**src/rtl/sm_config_loader.sv**
```systemverilog
// sm_config_loader: parity-checked serial loader that atomically commits switch_matrix mux selects
module sm_config_loader #(
  parameter int channel_width = 8,
  parameter int CTRL_BITS     = 2,
  localparam int SIDE_BITS    = channel_width / 2 * CTRL_BITS,
  localparam int CFG_BITS     = 4 * SIDE_BITS
) (
  input  logic                 clk,
  input  logic                 rst_n,
  input  logic                 cfg_start,
  input  logic                 cfg_valid,
  input  logic                 cfg_data,
  output logic                 cfg_ready,
  output logic                 cfg_busy,
  output logic                 cfg_done,
  output logic                 cfg_err,
  output logic [SIDE_BITS-1:0] ctrl_left,
  output logic [SIDE_BITS-1:0] ctrl_right,
  output logic [SIDE_BITS-1:0] ctrl_top,
  output logic [SIDE_BITS-1:0] ctrl_bottom
);
  localparam int CW = $clog2(CFG_BITS);
  typedef enum logic [1:0] {IDLE, SHIFT, PARITY} state_t;
  state_t              state_q, state_d;
  logic [CW-1:0]       cnt_q, cnt_d;
  logic                par_q, par_d;
  logic                done_q, done_d;
  logic                err_q, err_d;
  logic [CFG_BITS-1:0] shadow_q, shadow_d;
  logic [CFG_BITS-1:0] ctrl_q, ctrl_d;
  logic                beat;
  assign beat        = cfg_valid && state_q != IDLE;
  assign cfg_ready   = state_q != IDLE;
  assign cfg_busy    = state_q != IDLE;
  assign cfg_done    = done_q;
  assign cfg_err     = err_q;
  assign ctrl_left   = ctrl_q[SIDE_BITS-1:0];
  assign ctrl_right  = ctrl_q[2*SIDE_BITS-1:SIDE_BITS];
  assign ctrl_top    = ctrl_q[3*SIDE_BITS-1:2*SIDE_BITS];
  assign ctrl_bottom = ctrl_q[4*SIDE_BITS-1:3*SIDE_BITS];
  // Next state: start (re)arms the frame and wins over any beat in the same cycle
  always_comb begin
    state_d  = state_q;
    cnt_d    = cnt_q;
    par_d    = par_q;
    done_d   = 1'b0;
    err_d    = err_q;
    shadow_d = shadow_q;
    ctrl_d   = ctrl_q;
    if (cfg_start) begin
      state_d  = SHIFT;
      cnt_d    = '0;
      par_d    = 1'b0;
      err_d    = 1'b0;
      shadow_d = '0;
    end else if (beat && state_q == SHIFT) begin
      shadow_d[cnt_q] = cfg_data;
      par_d           = par_q ^ cfg_data;
      cnt_d           = cnt_q + 1'b1;
      state_d         = cnt_q == CW'(CFG_BITS - 1) ? PARITY : SHIFT;
    end else if (beat && state_q == PARITY) begin
      state_d = IDLE;
      done_d  = cfg_data == par_q;
      err_d   = cfg_data != par_q;
      ctrl_d  = cfg_data == par_q ? shadow_q : ctrl_q;
    end
  end
  // State and output registers; the whole ctrl image updates on one edge
  always_ff @(posedge clk or negedge rst_n) begin
    if (!rst_n) begin
      state_q  <= IDLE;
      cnt_q    <= '0;
      par_q    <= 1'b0;
      done_q   <= 1'b0;
      err_q    <= 1'b0;
      shadow_q <= '0;
      ctrl_q   <= '0;
    end else begin
      state_q  <= state_d;
      cnt_q    <= cnt_d;
      par_q    <= par_d;
      done_q   <= done_d;
      err_q    <= err_d;
      shadow_q <= shadow_d;
      ctrl_q   <= ctrl_d;
    end
  end
endmodule

```
**config.mk**
```make
export PLATFORM = ihp-sg13g2
export DESIGN_NAME = sm_config_loader
export DESIGN_NICKNAME = d
export VERILOG_FILES = /design/src/rtl/sm_config_loader.sv
export SDC_FILE = /design/constraint.sdc
export NUM_CORES = 1
export LEC_CHECK = 0
export BUFFER_PORTS_ARGS = -buffer_cell sg13g2_buf_2
export CAP_MARGIN = 40
export CORE_MARGIN = 35
export CORE_UTILIZATION = 40
export CTS_CLUSTER_DIAMETER = 120
export DETAILED_ROUTE_END_ITERATION = 12
export SLEW_MARGIN = 25
export SYNTH_ARGS = -nofsm -noshare
export SYNTH_HDL_FRONTEND = slang
export SYNTH_SLANG_ARGS = --single-unit
```
**constraint.sdc**
```tcl
create_clock -name clk -period 1.8 [get_ports clk]
set_input_delay 0.18 -clock clk [delete_from_list [all_inputs] [get_ports clk]]
set_output_delay 0.18 -clock clk [all_outputs]
set_load 0.01 [all_outputs]
```
Yosys cells after proc, flatten, opt, wreduce, memory -nomap -nowiden
Index checks and enable logic that the tools add are counted.
Word-level totals
  register bits after elaboration: 74
  output and inout bits: 36
Operators by class
  add/sub/neg operators: 1
  mux-type cells: 19
  bitwise logic cells: 3
  $lt $le $gt $ge: 2
  equal/unequal tests: 6
  reductions and logical operators: 10
Operator list (count)
  $mux 32: 2
  $bwmux 32: 1
  $mux 5: 2
  $mux 1: 9
  $mux 2: 4
  $lt 5x6->1 const B: 1
  $reduce_bool 2->1: 3
  $add 5x1->5 const B: 1
  $demux 1 s5: 1
  $eq 5x5->1 const B: 1
  $ge 5x1->1 const B: 1
  $logic_and 1x1->1: 4
  $reduce_and 4->1: 1
  $reduce_bool 3->1: 1
  $eq 2x1->1 const B: 1
  $eq 2x2->1 const B: 1
  $ne 2x2->1 const B: 1
  $not 1->1: 2
  $reduce_and 2->1: 1
  $eq 1x1->1: 1
  $ne 1x1->1: 1
  $xor 1x1->1: 1

Depth between registers and ports, before layout
Gate-level depths: netlist (run 1).
  depth after elaboration: 7
  mapped depth: 5
  mapped depth without buffers: 3

Worst setup path before layout (run 1)
OpenSTA, ideal clock, no wires.
  path type: input-to-reg
  start point: in cfg_valid
  end point: reg ctrl_q[0]
  data arrival time: 0.962 ns
  cell stages on the path: 5
  setup slack: 0.716 ns
  data required time: 1.678 ns
  path through: buf_8 > nand3b_1 > nor3_2 > buf_8 > mux2_1
On the way
  word-level cells in the longest chain between the ends: 4
Ends and longest elaborated chain
  start, declared: line 11  | input logic cfg_valid,
  $logic_and 1x1->1 (*): line 32  | assign beat = cfg_valid && state_q != IDLE;
  $logic_and 1x1->1: line 56  | end else if (beat && state_q == SHIFT) begin
  $not 1->1 (no source line)
  $reduce_and 4->1 (no source line) (*)
  end signal, assigned: line 85  | ctrl_q <= ctrl_d;
  end, declared: line 30  | logic [CFG_BITS-1:0] ctrl_q, ctrl_d;
Every way passes the cells marked *; elsewhere a longest branch is shown, timed or not.
A chain may end at the register's enable or synchronous reset.

Worst setup path after layout (run 1)
  start point: reg state_q[1]
  end point: reg ctrl_q[12]
On the way
  word-level cells in the longest chain between the ends: 5
Ends and longest elaborated chain
  start, declared: line 24  | state_t state_q, state_d;
  start signal, assigned: line 79  | state_q <= state_d;
  $reduce_bool 2->1: line 32
  $logic_and 1x1->1: line 32
  $logic_and 1x1->1: line 56
  $not 1->1 (no source line)
  $reduce_and 4->1 (no source line) (*)
Marks and branches as above.

==> impl_metrics.yaml, run 1 <==
outcome:
  status: "complete, but fails checks"
  failed_checks: "fanout limit"
timing:
  hold_violations: 0
  finalCritPeriodShare_pct: 76.6
  fin_skew_ns: 0.00575
  finalSetupViolations: 0
  slew_headroom_pct: 87.3
  rsz0062_at_grt: "false"
  fmax_mhz: 725
  tns_ns: 0
  fin_crit_ns: 1.38
  tightest_slew_ns: 0.320
  maxSlewViolCount: 0
  drv_fanout: 1
placed_design:
  hpwl_microns: 7800
  port_buffers: 40
  gp_congestion: 0.493
clock_network:
  post_cts_resized: 0
  ctsHoldBuffers: 0
  cts_tree: "built"
  cts_sinks: 74
  cts.clk_slew.worst_paths_ns: 0.03
  root_buffer: "buf_4"
  clk-insertion-delay-late_ns: 0.33
  cts_setup_buffers: 0
  numCtsBuffers: 17
  cts_buffer_depth: 2
  htree_levels: 4
grt:
  overflow: 0
  track_usage_pct: 3.85
  grt_pass1_wl_microns: 16400
  antenna_found_initial: 0
  grt_pass1_vias: 2445
  grt_max_degree: 17
floorplan:
  start_util_pct: 41.3
  ios: 41
  tap_cells: 0
  fp-row-count: 32
  dieHeight_microns: 194
  die-area_sq_mm: 0.0378
  coreArea_sq_mm: 0.0150
  chipWidth_microns: 194
detailed_routing:
  wl_per_cell_microns: 29.2
  firstDrtPassIters: 4
  wl_microns: 10400
  viasPerCell: 6.35
  ant_nets: 0
  drc: 0
  drt_iter0_drc: 69
  route.vias.total: 2262
setup_path:
  startpoint: "state_q[1]"
  crit_arrival_ns: 1.59
  rrSetupSlack_ns: 0.42
  crit_type: "reg -> reg"
  reg2reg_to: "ctrl_q[12]"
  path_max_fanout: 8
  worstPathRequired_ns: 2.01
  ff2ff_path_depth: 5
  worst_setup_path_start_kind: "flip-flop"
  timing.rr.start: "state_q[1]"
  end_kind: "flip-flop"
  endpoint: "ctrl_q[12]"
cells_and_area:
  final_cell_mix: "dfrbpq_1, mux2_1, buf_2"
  nNetsFinal: 357
  final_common_cell: "dfrbpq_1"
  fin_util_pct: 46.9
  drive_gt1_share_pct: 17.1
  area_growth_pct: 13.7
  antenna_cells: 0
synthesis:
  synth_simple_gate_area_share_pct: 16.2
  synth_warnings: 1
  ys_seq_elements: 74
  syn_nets: 284
  synth.distinct_cells: 24
  synthesis.area_sq_mm: 0.00619
  synth.avg_cell_area_sq_um: 22.2
  yosysSeqAreaShare_pct: 58.6
  syn_inst: 279
  synth_compound_area_share_pct: 1.38
  synthMuxAreaShare_pct: 19.4
  synthXorXnorAreaFrac_pct: 0.469
  synth_comb_area_leader: "multiplexers"
pwr:
  ir_drop_mv: 7.13
  power.leakage_nw: 529
  pwr_density_cell_mw_per_mm2: 488
job:
  cap_viol_max_count: 0
hold_path:
  hold_class: "in -> async"
-- worst max-delay path: stages, from the launching register on --
cell and delay, ns:
dfrbpq_1 0.26, nand3b_1 0.19, nor3_2 0.31, buf_8 0.17, buf_2 0.14, mux2_1 0.19
-- Yosys cell counts --
library cell  number  share of area [%]
dfrbpq_1          74                 59
mux2_1            66                 19
nor2b_1           39                5.7
nand4_1           18                3.2
buf_1             17                2.0
nor4_1            12                2.1
nor2_1             8               0.94
nor3_1             5               0.73
a21oi_1            4               0.59
buf_8              4                1.5
inv_1              4               0.35
nand2b_1           4               0.59
nand3b_1           4               0.82
o21ai_1            4               0.59
or3_1              3               0.62
and2_1             2               0.29
nand2_1            2               0.23
or2_1              2               0.29
xor2_1             2               0.47
a21o_1             1               0.21
buf_2              1               0.15
nand3_1            1               0.15
nor3_2             1               0.26
or4_1              1               0.23
-- metrics by stage --
step | cells | setup slack [ns] | cell area, sq um | power, mW | hold WS [ns]
after floorplan | 279 | 0.716 | 6190 | 2.30 | 0.277
after global placement | 333 | 0.483 | 6610 | 2.34 | 0.304
after detailed placement | 333 | 0.389 | 6610 | 2.34 | 0.307
after CTS | 356 | 0.380 | 7030 | 3.46 | 0.0684
after global routing | 356 | 0.296 | 7030 | 3.53 | 0.0523
final | 356 | 0.420 | 7030 | 3.43 | 0.0738
-- worst min-delay path by stage --
stage,startpoint,end,slack [ns],cells past startpoint
CTS,rst_n,ctrl_q[1],0.07,1
global placement,shadow_q[5],ctrl_q[5],0.30,1
detailed placement,shadow_q[5],ctrl_q[5],0.31,1
global route,rst_n,ctrl_q[1],0.05,1
finish,rst_n,ctrl_q[1],0.07,1
floorplan,rst_n,cfg_done,0.28,0
-- sequential cells by signal, indices dropped and copies added, names as in the netlist --
register and count:
cnt_q 5, cfg_done 1, par_q 1, shadow_q 32
state_q 2, ctrl_q 32, cfg_err 1
-- where the power goes --
part           switching (mW)  internal (mW)  total, mW
clock network           0.432          0.678       1.11
logic                  0.0608         0.0244     0.0852
registers             0.00650           2.23       2.24
-- final cells by class --
class                   instances  area (sq um)
clock buffers                  17           392
clock inverters                 6          32.7
fillers                       892          7950
inverters                       4          21.8
multi-input cells             179          2310
flip-flops and latches         74          3630
repair buffers                 76           650
-- cells by family after synthesis --
group	after synthesis
AND/OR/NAND/NOR	102
flip-flops	74
multiplexers	66
buffers and inverters	26
AO/OA/AOI/OAI	9
XOR/XNOR	2
-- metal layers --
| layer | wire length (microns) | vias to the layer above | share of wire (%) | global-route usage (%) |
|---|---|---|---|---|
| Metal1 | - | 1199 | - | - |
| Metal2 | 5590 | 1027 | 54 | 9.61 |
| Metal3 | 4680 | 36 | 45 | 6.16 |
| Metal4 | 141 | 0 | 1.4 | 0 |
| Metal5 | 0 | - | 0 | 0 |
No activity file was read; power rests on OpenSTA's default activity.
==> run 2: changes to the inputs <==
Clock period 1.8 ns to 1.3 ns, I/O delays scaled along.
==> run 2 against run 1 <==
- the run still ends with fanout limit unresolved
- via count is 3.4% lower
- clock power rose by 38%
- sequential share of layout area decreased by 0.53 points
- utilization up 0.48 points
- critical path type unchanged
- combinational power rose by 47%
- total power rose by 38%
- non-clock buffer count rose by 5
- clock skew barely moved
- routed wire length down 3.3%
- die area did not move
==> impl_metrics.yaml, run 2 (synthesis gave the netlist of run 1 again) <==
detailed_routing:
  wl_per_cell_microns: 27.9
  route.vias.total: 2185
  ant_nets: 0
  dr_wl_metal4_microns: 102
  viasPerCell: 6.05
  dr_wl_metal3_microns: 4640
  firstDrtPassIters: 4
  drt_iter0_drc: 86
  drc: 0
  wl_microns: 10100
  wl_metal2_microns: 5330
timing:
  drv_fanout: 1
  fmax_mhz: 839
  slew_headroom_pct: 86.3
  fin_skew_ns: 0.00603
  fin_crit_ns: 1.19
  finalCritPeriodShare_pct: 91.7
  maxSlewViolCount: 0
  tightest_slew_ns: 0.342
  hold_violations: 0
  worst_slack_ns: 0.109
  tns_ns: 0
  finalSetupViolations: 0
  rsz0062_at_grt: "false"
grt:
  antenna_found_initial: 0
  grt_pass1_wl_microns: 15700
  overflow: 0
  grt_max_degree: 17
  track_usage_pct: 3.74
  grt_pass1_vias: 2397
pwr:
  pwr_density_cell_mw_per_mm2: 668
  power.leakage_nw: 528
  total_power_mw: 4.75
  ir_drop_mv: 16.7
clock_network:
  cts_sinks: 74
  htree_levels: 4
  cts.clk_slew.worst_paths_ns: 0.03
  clk-insertion-delay-late_ns: 0.33
  cts_tree: "built"
  numCtsBuffers: 17
  root_buffer: "buf_4"
  cts_setup_buffers: 0
  cts_buffer_depth: 2
outcome:
  failed_checks: "fanout limit"
  status: "complete, but fails checks"
floorplan:
  ios: 41
  dieHeight_microns: 194
  chipWidth_microns: 194
  start_util_pct: 41.3
  die-area_sq_mm: 0.0378
  coreArea_sq_mm: 0.0150
  tap_cells: 0
  fp-row-count: 32
setup_path:
  worstPathRequired_ns: 1.51
  crit_chain: "nand3b_1 -> buf_1 -> nor4_1 -> mux2_1"
  critPathTopFamily: "simple AND/OR/NAND/NOR gates"
  cpMaxStageDelayCell: "nor4_1"
  timing.rr.start: "cnt_q[1]"
  crit_type: "reg -> reg"
  crit_arrival_ns: 1.40
  startpoint: "cnt_q[1]"
  path_max_fanout: 8
  critPathBufInv: 1
  rrSetupSlack_ns: 0.11
  end_kind: "flip-flop"
  worst_setup_path_start_kind: "flip-flop"
  cpPeakStageDelay_ns: 0.27
cells_and_area:
  nNetsFinal: 362
  antenna_cells: 0
  final_cell_mix: "dfrbpq_1, mux2_1, buf_2"
  drive_gt1_share_pct: 19.9
  design_area_sq_mm: 0.00711
  area_growth_pct: 14.9
  reg.largest.list: "ctrl_q: 32 flops, shadow_q: 32 flops, cnt_q: 5 flops"
  final_common_cell: "dfrbpq_1"
  fin_util_pct: 47.4
placed_design:
  post-place-ws_ns: 0.0792
  gp_congestion: 0.486
  port_buffers: 40
  hpwl_microns: 7640
  placed_area_sq_mm: 0.00666
job:
  cap_viol_max_count: 0
hold_path:
  hold_class: "in -> async"
run 2: worst reg2reg max path: cells and delay by family, from the launching register on:
kind	cells	stage delay (ns)
simple gates	2	0.43
buf+inv	1	0.17
flops	1	0.26
mux	1	0.21
run 2: area by class of cell:
type | count | area (sq um)
Clock buffer | 17 | 392
Clock inverter | 6 | 32.7
Fill cell | 870 | 7870
Inverter | 4 | 21.8
Multi-Input combinational cell | 179 | 2320
Sequential cell | 74 | 3630
Timing Repair Buffer | 81 | 719
run 2: final timing paths:
check,to,depth (start not counted)
max in group asynchronous,shadow_q[5],3
hold / removal,ctrl_q[28],1
hold reg to reg,ctrl_q[17],1
min in group clk,par_q,4
setup / recovery,shadow_q[10],4
setup reg to reg,shadow_q[10],4
run 2: per-stage QoR:
stage | hold WS [ns] | cells
after floorplan | 0.227 | 279
after global placement | 0.302 | 337
after detailed placement | 0.302 | 337
after CTS | 0.0372 | 361
after global routing | 0.0219 | 361
final | 0.0437 | 361
run 2: routing by layer:
metal   track usage, %  up-vias  part of all wire [%]
Metal5               0        -                     0
Metal4               0        0                   1.0
Metal3            6.07       10                    46
Metal2            9.21      966                    53
Metal1               -     1209                     -
run 2: repair_timing:
action	CTS	global route
endpoints found under the hold margin	4	0
resized for setup	0	2
setup endpoints to repair	0	3
hold buffers	1	0
run 2: where the power goes:
group	internal, mW	switching, mW	total (mW)
Combinational	0.0390	0.0856	0.125
Sequential	3.09	0.00893	3.10
Clock	0.939	0.587	1.53
